**config.mk**
```make
export PLATFORM = asap7
export DESIGN_NAME = pad_event_encoder
export DESIGN_NICKNAME = d
export VERILOG_FILES = /design/src/rtl/pad_event_encoder.sv
export SDC_FILE = /design/constraint.sdc
export NUM_CORES = 1
export LEC_CHECK = 0
export ABC_AREA = 1
export CORE_MARGIN = 1.5
export CORE_UTILIZATION = 65
export CORNER = WC
export CTS_BUF_LIST = BUFx2_ASAP7_75t_R BUFx4_ASAP7_75t_R BUFx8_ASAP7_75t_R
export DETAILED_ROUTE_END_ITERATION = 7
export DONT_BUFFER_PORTS = 1
export GPL_TIMING_DRIVEN = 0
export PLACE_DENSITY = 0.84
export SLEW_MARGIN = 20
export SYNTH_ARGS = -nofsm -noshare
export SYNTH_HDL_FRONTEND = slang
export SYNTH_SLANG_ARGS = --single-unit
```
**constraint.sdc**
```tcl
# times in ps, capacitances in fF
create_clock -name clk -period 471 [get_ports clk]
set_input_delay 70.65 -clock clk [delete_from_list [all_inputs] [get_ports clk]]
set_output_delay 70.65 -clock clk [all_outputs]
set_load 2 [all_outputs]
```
**src/rtl/pad_event_encoder.sv**
```systemverilog
// Launchpad pad event encoder: picks the lowest pressed pad, debounces press and
// release, and emits a hold level plus start/end pulses. Optional macro: PAD_EVENT_HOLD_TIMEOUT_EN.
module pad_event_encoder #(
  parameter int unsigned DEBOUNCE_CYCLES = 4,
  parameter int unsigned TIMEOUT_CYCLES  = 64
) (
  input  logic        clk,
  input  logic        rst,
  input  logic [15:0] pad_raw,
  output logic        button_inp,
  output logic [3:0]  event_id,
  output logic        event_start,
  output logic        event_end,
  output logic        busy
);

  localparam int unsigned PAD_W  = 16;
  localparam int unsigned ID_W   = 4;
  localparam int unsigned CNT_W  = 8;
  localparam int unsigned HOLD_W = 16;

  localparam logic [CNT_W-1:0] DB_LAST = CNT_W'(DEBOUNCE_CYCLES - 1);
  localparam logic [CNT_W-1:0] DB_FULL = CNT_W'(DEBOUNCE_CYCLES);
  localparam logic [CNT_W-1:0] CNT_MAX = {CNT_W{1'b1}};

  if (DEBOUNCE_CYCLES < 1 || DEBOUNCE_CYCLES > 255) begin : g_bad_debounce
    $error("pad_event_encoder: DEBOUNCE_CYCLES out of range 1..255");
  end
  if (TIMEOUT_CYCLES < 2 || TIMEOUT_CYCLES > 65535) begin : g_bad_timeout
    $error("pad_event_encoder: TIMEOUT_CYCLES out of range 2..65535");
  end

  typedef enum logic [2:0] {
    IDLE       = 3'd0,
    PRESS_DB   = 3'd1,
    ACTIVE     = 3'd2,
    RELEASE_DB = 3'd3,
    LOCKOUT    = 3'd4
  } state_t;

  state_t           state_q, state_d;
  logic [CNT_W-1:0] cnt_q, cnt_d;
  logic [ID_W-1:0]  id_q, id_d;
  logic             button_q, button_d;
  logic             start_q, start_d;
  logic             end_q, end_d;
  logic             busy_q, busy_d;

  logic [ID_W-1:0]  low_idx;
  logic             sel_pad;
  logic [CNT_W-1:0] cnt_inc;

`ifdef PAD_EVENT_HOLD_TIMEOUT_EN
  localparam logic [HOLD_W-1:0] HOLD_LIMIT = HOLD_W'(TIMEOUT_CYCLES);
  logic [HOLD_W-1:0] hold_q, hold_d;
  logic [HOLD_W-1:0] hold_inc;
`endif

  // Lowest-index pressed pad wins a simultaneous press
  always_comb begin
    low_idx = '0;
    for (int i = PAD_W - 1; i >= 0; i--) begin
      if (pad_raw[i]) low_idx = ID_W'(i);
    end
  end

  assign sel_pad = pad_raw[id_q];
  assign cnt_inc = (cnt_q == CNT_MAX) ? cnt_q : cnt_q + CNT_W'(1);
`ifdef PAD_EVENT_HOLD_TIMEOUT_EN
  assign hold_inc = (hold_q == {HOLD_W{1'b1}}) ? hold_q : hold_q + HOLD_W'(1);
`endif

  always_comb begin
    state_d  = state_q;
    cnt_d    = cnt_q;
    id_d     = id_q;
    button_d = button_q;
    start_d  = 1'b0;
    end_d    = 1'b0;
`ifdef PAD_EVENT_HOLD_TIMEOUT_EN
    hold_d   = hold_q;
`endif

    case (state_q)
      IDLE: begin
        if (|pad_raw) begin
          id_d    = low_idx;
          cnt_d   = '0;
          state_d = PRESS_DB;
        end
      end
      PRESS_DB: begin
        if (!sel_pad) begin
          state_d = IDLE;
        end else if (cnt_q == DB_LAST) begin
          state_d  = ACTIVE;
          button_d = 1'b1;
          start_d  = 1'b1;
`ifdef PAD_EVENT_HOLD_TIMEOUT_EN
          hold_d   = '0;
`endif
        end else begin
          cnt_d = cnt_inc;
        end
      end
      ACTIVE: begin
        if (!sel_pad) begin
          state_d = RELEASE_DB;
          cnt_d   = '0;
        end
      end
      RELEASE_DB: begin
        if (sel_pad) begin
          state_d = ACTIVE;
        end else if (cnt_q == DB_LAST) begin
          state_d  = IDLE;
          button_d = 1'b0;
          end_d    = 1'b1;
        end else begin
          cnt_d = cnt_inc;
        end
      end
      LOCKOUT: begin
        // Wait for DEBOUNCE_CYCLES+1 consecutive low samples of the held pad
        if (sel_pad) begin
          cnt_d = '0;
        end else if (cnt_q == DB_FULL) begin
          state_d = IDLE;
        end else begin
          cnt_d = cnt_inc;
        end
      end
      default: begin
        state_d  = IDLE;
        button_d = 1'b0;
      end
    endcase

`ifdef PAD_EVENT_HOLD_TIMEOUT_EN
    // Hold timeout overrides a pending hold, but a completed release already ends the event
    if (state_q == ACTIVE || state_q == RELEASE_DB) begin
      hold_d = hold_inc;
      if (hold_inc == HOLD_LIMIT && state_d != IDLE) begin
        state_d  = LOCKOUT;
        button_d = 1'b0;
        end_d    = 1'b1;
        cnt_d    = '0;
      end
    end
`endif

    busy_d = (state_d != IDLE);
  end

  always_ff @(posedge clk) begin
    if (rst) begin
      state_q  <= IDLE;
      cnt_q    <= '0;
      id_q     <= '0;
      button_q <= 1'b0;
      start_q  <= 1'b0;
      end_q    <= 1'b0;
      busy_q   <= 1'b0;
`ifdef PAD_EVENT_HOLD_TIMEOUT_EN
      hold_q   <= '0;
`endif
    end else begin
      state_q  <= state_d;
      cnt_q    <= cnt_d;
      id_q     <= id_d;
      button_q <= button_d;
      start_q  <= start_d;
      end_q    <= end_d;
      busy_q   <= busy_d;
`ifdef PAD_EVENT_HOLD_TIMEOUT_EN
      hold_q   <= hold_d;
`endif
    end
  end

  assign button_inp  = button_q;
  assign event_id    = id_q;
  assign event_start = start_q;
  assign event_end   = end_q;
  assign busy        = busy_q;

endmodule

```
# After elaboration in Yosys (flattened, before gate mapping)

Index checks and enable logic that the tools add are counted.
W data, S select, Z words.

Bits in registers: 19
Input bits: 18
Word-level logic and storage cells: 79

Add/sub/neg operators: 1
$lt $le $gt $ge: 1
Eq/ne operators: 14
Muxes and demuxes: 42
Bitwise gates (word level): 4
Reductions and logical operators: 10

Operators with widths:

| cell                  | number |
|---|---|
| $mux W4               | 16 |
| $mux W8               | 8 |
| $pmux W8 S5           | 1 |
| $mux W3               | 8 |
| $reduce_or A16 Y1     | 1 |
| $pmux W3 S5           | 1 |
| $ne A2 B2 Y1 const B  | 6 |
| $reduce_or A3 Y1      | 3 |
| $add A8 B1 Y8 const B | 1 |
| $eq A8 B2 Y1 const B  | 1 |
| $eq A8 B3 Y1 const B  | 1 |
| $eq A8 B8 Y1 const B  | 1 |
| $eq A3 B2 Y1 const B  | 2 |
| $mux W1               | 6 |
| $reduce_and A6 Y1     | 1 |
| $lt A4 B5 Y1 const B  | 1 |
| $reduce_and A5 Y1     | 1 |
| $reduce_bool A5 Y1    | 1 |
| $bmux W1 S4           | 1 |
| $not A1 Y1            | 4 |
| $eq A3 B1 Y1 const B  | 1 |
| $eq A3 B3 Y1 const B  | 1 |
| $logic_not A3 Y1      | 1 |
| $ne A3 B3 Y1 const B  | 1 |
| other kinds (3)       | 3 |

# Depth between registers and ports, before layout

Gate-level depths: netlist of the first run.

Depth after elaboration: 16
Gate-level depth with buffers: 12

# Least setup slack after synthesis of the first run

Ideal clock, no wire load.

Path type: register to register
From: register id_q[0] (netlist: event_id[0])
To: register cnt_q[0]
Arrival: 421.8 ps
Data required time: 441.1 ps
Setup slack: 19.3 ps
Cell stages (with the launch flop): 11
Period minus slack after synthesis: 451.7 ps
Path through: DFFHQNx1 -> BUFx6f -> OA21x2 -> AND2x2 -> OAI21x1 -> NOR2x2 -> OAI21x1 -> OAI21x1 -> NAND2x1 -> OAI21x1 -> AOI21x1

Cells in the longest elaborated chain, start to end: 4
Elaborated cells between the ends (all ways): 9
Classes of those cells: eq/ne: 4; mux: 4; reduce/logical: 1

RTL lines:

| item                                                              | RTL line | source |
|---|---|---|
| start: declaration                                                | 43       | `logic [ID_W-1:0] id_q, id_d;` |
| start signal: assignment                                          | 170      | `id_q <= id_d;` |
| $bmux W1 S4 (*)                                                   | 67       | `assign sel_pad = pad_raw[id_q];` |
| $mux W1 (implied by the code) (*)                                 | 67       |  |
| $ne A3 B3 Y1 (no source line), or another cell as far along       | -        |  |
| $reduce_and A6 Y1 (no source line) or $pmux W8 S5 (tied branches) | -        |  |
| end signal: assignment                                            | 169      | `cnt_q <= cnt_d;` |
| end: declaration                                                  | 42       | `logic [CNT_W-1:0] cnt_q, cnt_d;` |

Every way passes the cells marked *; elsewhere a longest branch is shown, timed or not. The select of a mux whose other input is x is not followed.
A chain may end at the register's enable or synchronous reset.

# Worst setup path after layout of the first run

From: register id_q[0] (netlist: event_id[0])
To: register cnt_q[2]

Same word-level chain as after synthesis.

==> results of run 1 <==
[state kept, by name, summed over array words and instances (netlist names)]
signal,count
button_inp,1
cnt_q,8
event_end,1
event_id,4
state_q,3
busy,1
event_start,1
[worst paths after layout]
path	end	slack (ps)
setup reg to reg	cnt_q[2]$_SDFFE_PP0P_	-7
hold reg to reg	cnt_q[1]$_SDFFE_PP0P_	105
hold / removal	event_id[0]$_SDFFE_PP0P_	5
setup / recovery	cnt_q[2]$_SDFFE_PP0P_	-7
[cell type report]
class                           count  area (µm²)  area share
Timing Repair Buffer               13        1.36      0.0469
Buffer                              5       0.627      0.0217
Tap cell                           44        1.28      0.0444
Clock inverter                      1      0.0875     0.00303
Sequential cell                    19        5.54       0.192
Clock buffer                        3       0.219     0.00757
Inverter                           43        2.03      0.0702
Multi-Input combinational cell    168        17.7       0.612
Timing Repair inverter              1      0.0583     0.00202
[cell usage in the layout (no fill, tap or decap), types with 6 or more instances in the layout]
cell type,instances
NAND2x1,28
INVx1,38
BUFx6f,6
AND2x2,11
BUFx2,11
NOR2x1,20
AOI21x1,31
OA21x2,10
AND3x1,10
OAI21x1,26
DFFHQNx1,19
[layer usage]
metal  track usage  vias to the layer above
M1               -                      800
M2           0.173                     1047
M3           0.128                      154
M4          0.0178                       20
M5          0.0190                        0
M6               0                        0
M7               0                        -
[cells by family (layout without fill, tap and decap cells)]
family / count (synthesis) / count (layout) / synth area share
and+or+nand+nor: 90 / 91 / 0.337
AOI/OAI and AO/OA: 77 / 77 / 0.345
buffers and inverters: 48 / 66 / 0.100
DFF: 19 / 19 / 0.218
[what timing repair did]
action / CTS / global route
setup buffers: 10 / 1
setup endpoints to repair: 9 / 9
resized for setup: 7 / 1
gates cloned: 3 / 0
hold buffers: 1 / 0
hold endpoints to repair: 1 / 0
pin swaps: 13 / 3
[cells in the mapped netlist]
cell type  instances  share of area
AND3x1            10          0.034
OAI21x1           26           0.12
AND4x1             3          0.012
BUFx6f             2          0.011
INVx4              1         0.0034
OR3x1              1         0.0034
BUFx2              3         0.0086
AO21x1             5          0.017
AND2x2            11          0.038
AOI22x1            1         0.0057
NAND2x1           31           0.11
INVx5              1         0.0040
OR4x1              2         0.0080
NOR2x1            21          0.072
INVx2              3         0.0069
NOR2x2             2          0.011
NAND2x2            2          0.011
AND5x1             1         0.0046
AOI21x1           31           0.14
DFFHQNx1          19           0.22
OA22x2             1         0.0057
NAND3x2            1          0.011
AND2x4             1         0.0057
OA21x2            10          0.040
INVx1             38          0.066
OA211x2            3          0.014
OR2x2              3          0.010
NOR3x1             1         0.0063
[per-stage QoR]
| stage | hold WS (ps) | setup TNS (ps) |
|---|---|---|
| 2_1_floorplan | 83.9 | 0 |
| 3_3_place_gp | 84.8 | -38.0 |
| 3_5_place_dp | 85.1 | -93.2 |
| 4_1_cts | 6.95 | -3.72 |
| 5_1_grt | 5.08 | -144 |
| 6_report | 5.25 | -21.4 |
[worst reg2reg max path, stage delays in order (launching register included)]
cell and delay [ps]:
DFFHQNx1 93, BUFx6f 39, BUFx6f 31, OA21x2 40, AND2x2 32, OAI21x1 26
NOR2x2 28, NOR2x2 26, AOI21x1 39, NAND3x2 55, NAND2x1 24, AOI21x1 19
[report_power, final]
| group | internal, W | switching [W] | total (W) |
|---|---|---|---|
| Combinational | 0.0000144 | 0.0000203 | 0.0000350 |
| Clock | 0.00000604 | 0.0000128 | 0.0000189 |
| Sequential | 0.0000387 | 0.00000116 | 0.0000399 |
==> metrics.cfg, run 1 <==
[outcome]
status=complete, but fails checks
failed_checks=negative setup slack

[detailed_routing]
drc_errors=0
drtIter0Drc=11
wl_m4_um=61
wl_m3_um=207
drt-m2-wl_um=187
vias_per_cell=6.80
routedWlPerCell_um=1.62
num_vias=2021
wl_um=481
top_layer=M5
antenna_left=0
drt_pre_antenna_iters=2

[placement]
place_ws_ps=-12.6
dp_hpwl_um=368
place_congestion=0.484
portBuffers=0
dp.cells=278
placed_cell_area_um2=26.7

[clock_network]
cts.sinks=19
clk_path_buf_depth=2
cts_made_buffers=3
root_buffer=BUFx2
clkTransAtPathRegs_ps=61
clk_latency_ps=72
htreeDepth=1
cts_tree=built

[sta]
fmax_mhz=2090
setup-violations-final=5
finalHoldViolCount=0
relSlewSlack=0.693
tightestPinTransition_ps=98.1
setup_ws_ps=-7.29
fin_skew_ps=9.62
slew_viol_final=0
rsz0062_at_grt=yes
period_share=1.02
fin_crit_ps=478

[setup_path]
cp-start-kind=flip-flop
worstPathCellList=BUFx6f > BUFx6f > OA21x2 > AND2x2 > OAI21x1 > NOR2x2 > NOR2x2 > AOI21x1 > NAND3x2 > NAND2x1 > AOI21x1
rr_worst_depth=11
cpPeakStageDelay_ps=93
crit_arrival_ps=525
critPathRequiredTime_ps=517
crit_path_start=event_id[0]$_SDFFE_PP0P_
path_depth=11
crit_buf_inv=2
r2r_start=event_id[0]$_SDFFE_PP0P_
cp_slowest_cell=DFFHQNx1
cp-end-kind=flip-flop
crit_type=flip-flop to flip-flop
cp_top_family=simple AND/OR/NAND/NOR gates
critPathMaxFanout=5

[hold_path]
holdPathStages=3
hold_class=input port to flip-flop
hold_path_startpoint=pad_raw[0]

[grt]
gr-total-overflow=0
track_usage=0.0696
grt_pass1_wl_um=807
grt_max_degree=13
grt_pass1_vias=1771

[yosys]
syn_inst=234
synth_seq_area_share=0.218
synth_nets=252
synth-seq-cells=19
synth.distinct_cells=28
syn-cell-area_um2=25.4
avgSynthCellArea_um2=0.108
yosys_warnings=1

[die]
rows=22
core-area_um2=36.9
die_height_um=9.25
initial_core_util=0.688
fp.dieW_um=9.25
die_area_um2=85.5
pin_count=26

[finish]
drive_above_1_share=0.261
area_growth_pct=13.9
layout.nets=272
post-route-util=0.783
layout.cells.non_filler=297
fin_area_um2=28.9
diodes=0
fillCellCount=195

[power_and_ir_drop]
p_leak_nw=348
finalPower_w=0.0000938
powerDensity_nw_per_um2=3250
irDropWorstVdd_mv=1.23

[run]
cap_viol_max_count=0

Note: power is estimated with default switching activity, not from simulation.
==> run 2: changes to the inputs <==
--- a/config.mk
+++ b/config.mk
@@ -14,6 +14,8 @@
 export DONT_BUFFER_PORTS = 1
 export GPL_TIMING_DRIVEN = 0
 export PLACE_DENSITY = 0.84
+export RECOVER_POWER = 50
+export SETUP_SLACK_MARGIN = 50.0
 export SLEW_MARGIN = 20
 export SYNTH_ARGS = -nofsm -noshare
 export SYNTH_HDL_FRONTEND = slang
==> run 2 against run 1 <==
Compared with the run above: the flow still finishes with violations (negative setup slack); total power decreased by 5.5%; global-route usage decreased by 0.28 points; fmax increased by 1.5%; sequential power about the same; die area unchanged; cell count decreased by 3.7%; critical path type unchanged; largest cell class unchanged; largest power group unchanged.
==> metrics.cfg, run 2 (same netlist as run 1, synthesis figures left out) <==
[outcome]
status=complete, but fails checks
failed_checks=negative setup slack

[detailed_routing]
drc_errors=0
drtIter0Drc=12
drt_pre_antenna_iters=2
routedWlPerCell_um=1.57
antenna_left=0
wl_um=449
num_vias=1931
vias_per_cell=6.75

[power_and_ir_drop]
irDropWorstVdd_mv=1.23
finalPower_w=0.0000887
p_int_w=0.0000568
powerDensity_nw_per_um2=3220
switching_share=0.356
pwr-share-clk=0.206
pwr-share-seq=0.451
p_leak_nw=320
comb_power_share=0.343
netSwitchingPower_w=0.0000315

[die]
core-area_um2=36.9
pin_count=26
rows=22
die_height_um=9.25
fp.dieW_um=9.25
initial_core_util=0.688
die_area_um2=85.5

[finish]
area_growth_pct=8.68
drive_above_1_share=0.223
layout.nets=261
largest_reg_flops=8
regMostFlops=cnt_q
final_cell_mix=INVx1 (38), AOI21x1 (31), NAND2x1 (29), OAI21x1 (26), NOR2x1 (20)
fin_area_um2=27.6
layout_commonest_cell=INVx1
diodes=0

[setup_path]
cp_top_family=simple AND/OR/NAND/NOR gates
critPathRequiredTime_ps=522
critPathMaxFanout=10
worstPathCellList=BUFx6f > NAND2x1 > AOI21x1 > OAI21x1 > INVx1 > NAND2x1 > NAND2x2 > OAI21x1 > AND2x4 > OAI21x1 > AOI21x1
cpPeakStageDelay_ps=109
cp_common_cell=OAI21x1
cp-start-kind=flip-flop
crit_type=flip-flop to flip-flop
cp_slowest_cell=DFFHQNx1
crit_buf_inv=2
crit_arrival_ps=522
cp-end-kind=flip-flop

[sta]
tightestPinTransition_ps=99.2
fin_skew_ps=5.38
setup_ws_ps=-0.218
slew_viol_final=0
setup-violations-final=1
fin_crit_ps=471
fmax_mhz=2120
period_share=1.00
tns_ps=-0.218
rsz0062_at_grt=yes
relSlewSlack=0.690
finalHoldViolCount=0

[clock_network]
cts.sinks=19
cts_made_buffers=3
clk_latency_ps=68
clk_path_buf_depth=2
cts_tree=built
htreeDepth=1
root_buffer=BUFx2
clkTransAtPathRegs_ps=51

[run]
cap_viol_max_count=0

[grt]
grt_pass1_vias=1751
track_usage=0.0668
grt_pass1_wl_um=767
gr-total-overflow=0
grt_max_degree=11

[hold_path]
hold_class=input port to flip-flop

[placement]
place_congestion=0.513
placed_cell_area_um2=26.8
portBuffers=0
dp_hpwl_um=371

run 2: changes by cell type in the layout (fill, tap and decap cells not counted):
cell,previous run,this run
BUFx12f,1,0
BUFx6f,6,3
BUFx3,3,0
INVx4,2,1
NAND2x1,28,29
BUFx2,11,9
NAND2x2,5,4
INVx2,4,3
run 2: layout make-up:
cell class / count / area (µm²)
tap: 44 / 1.28
multi-input combinational: 168 / 17.6
timing repair buffer: 3 / 0.292
fill: 207 / 9.32
buffer: 5 / 0.510
sequential: 19 / 5.54
clock buffer: 4 / 0.292
inverter: 43 / 2.03
run 2: path summary, 6_finish.rpt:
kind                             from                       end  slack (ps)  depth (start not counted)
max          event_id[0]$_SDFFE_PP0P_     cnt_q[7]$_SDFFE_PP0P_        -0.2                         11
min                        pad_raw[0]  event_id[0]$_SDFFE_PP0P_          12                          3
max reg2reg  event_id[0]$_SDFFE_PP0P_     cnt_q[7]$_SDFFE_PP0P_        -0.2                         11
min reg2reg     cnt_q[1]$_SDFFE_PP0P_     cnt_q[1]$_SDFFE_PP0P_         105                          3
run 2: power by group through the flow:
stage | clock (W) | combinational, W | sequential, W
floorplan | 0 | 0.0000272 | 0.0000415
detailed placement | 0 | 0.0000297 | 0.0000416
CTS | 0.0000185 | 0.0000302 | 0.0000400
global route | 0.0000197 | 0.0000320 | 0.0000401
global placement | 0 | 0.0000294 | 0.0000416
finish | 0.0000182 | 0.0000304 | 0.0000400
run 2: metrics by stage:
step                      setup slack, ps  utilization  cells  hold slack (ps)
after CTS                           0.130        0.738    283             1.77
after global placement              -1.36        0.726    278             86.0
after floorplan                      30.1            -    234             83.9
after global routing                -20.1        0.747    286             7.37
after detailed placement            -5.60        0.726    278             85.8
final                              -0.218        0.747    286             12.1
run 2: what timing repair did:
action	4_1_cts	5_1_grt
pin swaps	2	3
setup buffers	1	1
hold endpoints to repair	0	1
hold buffers	0	1
setup endpoints to repair	10	10
cloned	0	1
gates resized for setup	0	1
run 2: worst register-to-register path: cells and delay by family (launching register included):
| kind | cells | stage delay, ps |
|---|---|---|
| DFF | 1 | 109 |
| buffers and inverters | 2 | 66 |
| and+or+nand+nor | 4 | 139 |
| AOI/OAI and AO/OA | 5 | 140 |
run 2: routing by layer:
| metal | GRT usage | wire length (µm) | vias up |
|---|---|---|---|
| M7 | 0 | 0 | - |
| M6 | 0 | 0 | 0 |
| M5 | 0.0243 | 21 | 0 |
| M4 | 0.0230 | 56 | 18 |
| M3 | 0.123 | 205 | 123 |
| M2 | 0.155 | 165 | 1012 |
| M1 | - | - | 778 |
==> run 3: changes to the inputs <==
--- a/config.mk
+++ b/config.mk
@@ -13,6 +13,7 @@
 export DETAILED_ROUTE_END_ITERATION = 7
 export DONT_BUFFER_PORTS = 1
 export GPL_TIMING_DRIVEN = 0
+export MAX_ROUTING_LAYER = M5
 export PLACE_DENSITY = 0.84
 export RECOVER_POWER = 50
 export SETUP_SLACK_MARGIN = 50.0
==> run 3 against run 2 <==
Compared with the run above: fmax barely moved; the flow still finishes with violations (negative setup slack); total power about the same; cell count is the same; die area did not move; setup slack worse by 0.20 ps; via count down 0.88%; largest power group unchanged; critical path type unchanged; first-iteration DRC count up 33%; routed wire length shrank 0.45%; clock-buffer cell count did not move; sequential share of layout area is the same; critical endpoint unchanged.
==> metrics.cfg, run 3 (same netlist as run 1, synthesis figures left out) <==
[sta]
rsz0062_at_grt=yes
fin_skew_ps=5.43
relSlewSlack=0.686
setup_ws_ps=-0.421
setup-violations-final=1
tns_ps=-0.421
whs_ps=12.0
fin_crit_ps=471
slew_viol_final=0
finalHoldViolCount=0
fmax_mhz=2120
period_share=1.00
tightestPinTransition_ps=100

[power_and_ir_drop]
powerDensity_nw_per_um2=3220
p_leak_nw=320
irDropWorstVdd_mv=1.24

[setup_path]
critPathRequiredTime_ps=522
crit_type=flip-flop to flip-flop
crit_arrival_ps=523
cp-end-kind=flip-flop
critPathMaxFanout=10
cp-start-kind=flip-flop

[grt]
grt_pass1_vias=1762
gr-total-overflow=0
grt_pass1_wl_um=763
grt_max_degree=11
track_usage=0.0868

[outcome]
failed_checks=negative setup slack
status=complete, but fails checks

[detailed_routing]
vias_per_cell=6.69
routedWlPerCell_um=1.56
num_vias=1914
drt-m2-wl_um=172
drc_errors=0
wl_um=447
drt_pre_antenna_iters=2
drtIter0Drc=16
antenna_left=0
wl_m3_um=202
wl_m4_um=48

[finish]
final_cell_mix=INVx1 (38), AOI21x1 (31), NAND2x1 (29), OAI21x1 (26), NOR2x1 (20)
final-seq-area_um2=5.54
area_growth_pct=8.68
fillCellCount=207
fin_area_um2=27.6
regMostFlops=cnt_q
multi_input_area_um2=17.6
layout.nets=261
layout_commonest_cell=INVx1
largest_reg_flops=8
diodes=0
drive_above_1_share=0.223

[die]
die_area_um2=85.5
initial_core_util=0.688
core-area_um2=36.9
die_height_um=9.25
fp.dieW_um=9.25
pin_count=26
rows=22

[clock_network]
cts_made_buffers=3
htreeDepth=1
root_buffer=BUFx2
cts.sinks=19
clk_latency_ps=68
cts_tree=built
clk_path_buf_depth=2
clkTransAtPathRegs_ps=51

[placement]
portBuffers=0
placed_cell_area_um2=26.8
place_congestion=0.572
dp_hpwl_um=371

[run]
cap_viol_max_count=0

[hold_path]
hold_class=input port to flip-flop

[run 3: cell counts in the layout (fill, tap and decap cells not counted)]
No cell type changed its count.
[run 3: layer usage]
layer  share of wire  vias up  global-route usage
M6                 0        0                   -
M7                 0        -                   -
M5             0.051        0              0.0253
M4              0.11       19              0.0216
M2              0.38     1014               0.157
M3              0.45      103               0.122
M1                 -      778                   -
[run 3: what timing repair did]
| action | in CTS | in global routing |
|---|---|---|
| hold endpoints to repair | 0 | 1 |
| hold buffers | 0 | 1 |
| pin swaps | 2 | 3 |
| setup endpoints to repair | 10 | 10 |
| setup buffers | 1 | 1 |
| cloned | 0 | 1 |
| gates resized for setup | 0 | 1 |
[run 3: layout make-up]
cell class / instances / share of cell area
multi-input cells: 168 / 0.639
flip-flops and latches: 19 / 0.201
inverters: 43 / 0.0735
well taps: 44 / 0.0465
plain buffers: 5 / 0.0185
clock buffers: 4 / 0.0106
repair buffers: 3 / 0.0106
[run 3: path summary, 6_finish.rpt]
check                           start                  endpoint  slack (ps)  depth (start not counted)
max reg2reg  event_id[0]$_SDFFE_PP0P_     cnt_q[7]$_SDFFE_PP0P_        -0.4                         11
min reg2reg     cnt_q[1]$_SDFFE_PP0P_     cnt_q[1]$_SDFFE_PP0P_         105                          3
min                        pad_raw[0]  event_id[0]$_SDFFE_PP0P_          12                          3
max          event_id[0]$_SDFFE_PP0P_     cnt_q[7]$_SDFFE_PP0P_        -0.4                         11
[run 3: stage by stage]
step                      std cells   power, W  utilization  setup WS, ps
after floorplan                 234  0.0000687            -          30.1
after global placement          278  0.0000710        0.726         -1.46
after detailed placement        278  0.0000713        0.726         -5.70
after CTS                       283  0.0000887        0.738        0.0260
after global routing            286  0.0000919        0.747         -19.7
final                           286  0.0000887        0.747        -0.421
[run 3: critical path, stage by stage, from the launching register on]
cell      delay [ps]
DFFHQNx1         109
BUFx6f            47
NAND2x1           24
AOI21x1           20
OAI21x1           26
INVx1             20
NAND2x1           31
NAND2x2           27
OAI21x1           51
AND2x4            56
OAI21x1           23
AOI21x1           19
[run 3: report_power, final]
| group | switching, W | internal [W] | total (W) |
|---|---|---|---|
| Combinational | 0.0000188 | 0.0000114 | 0.0000304 |
| Clock | 0.0000116 | 0.00000674 | 0.0000183 |
| Sequential | 0.00000125 | 0.0000387 | 0.0000400 |
| Total | 0.0000316 | 0.0000568 | 0.0000887 |
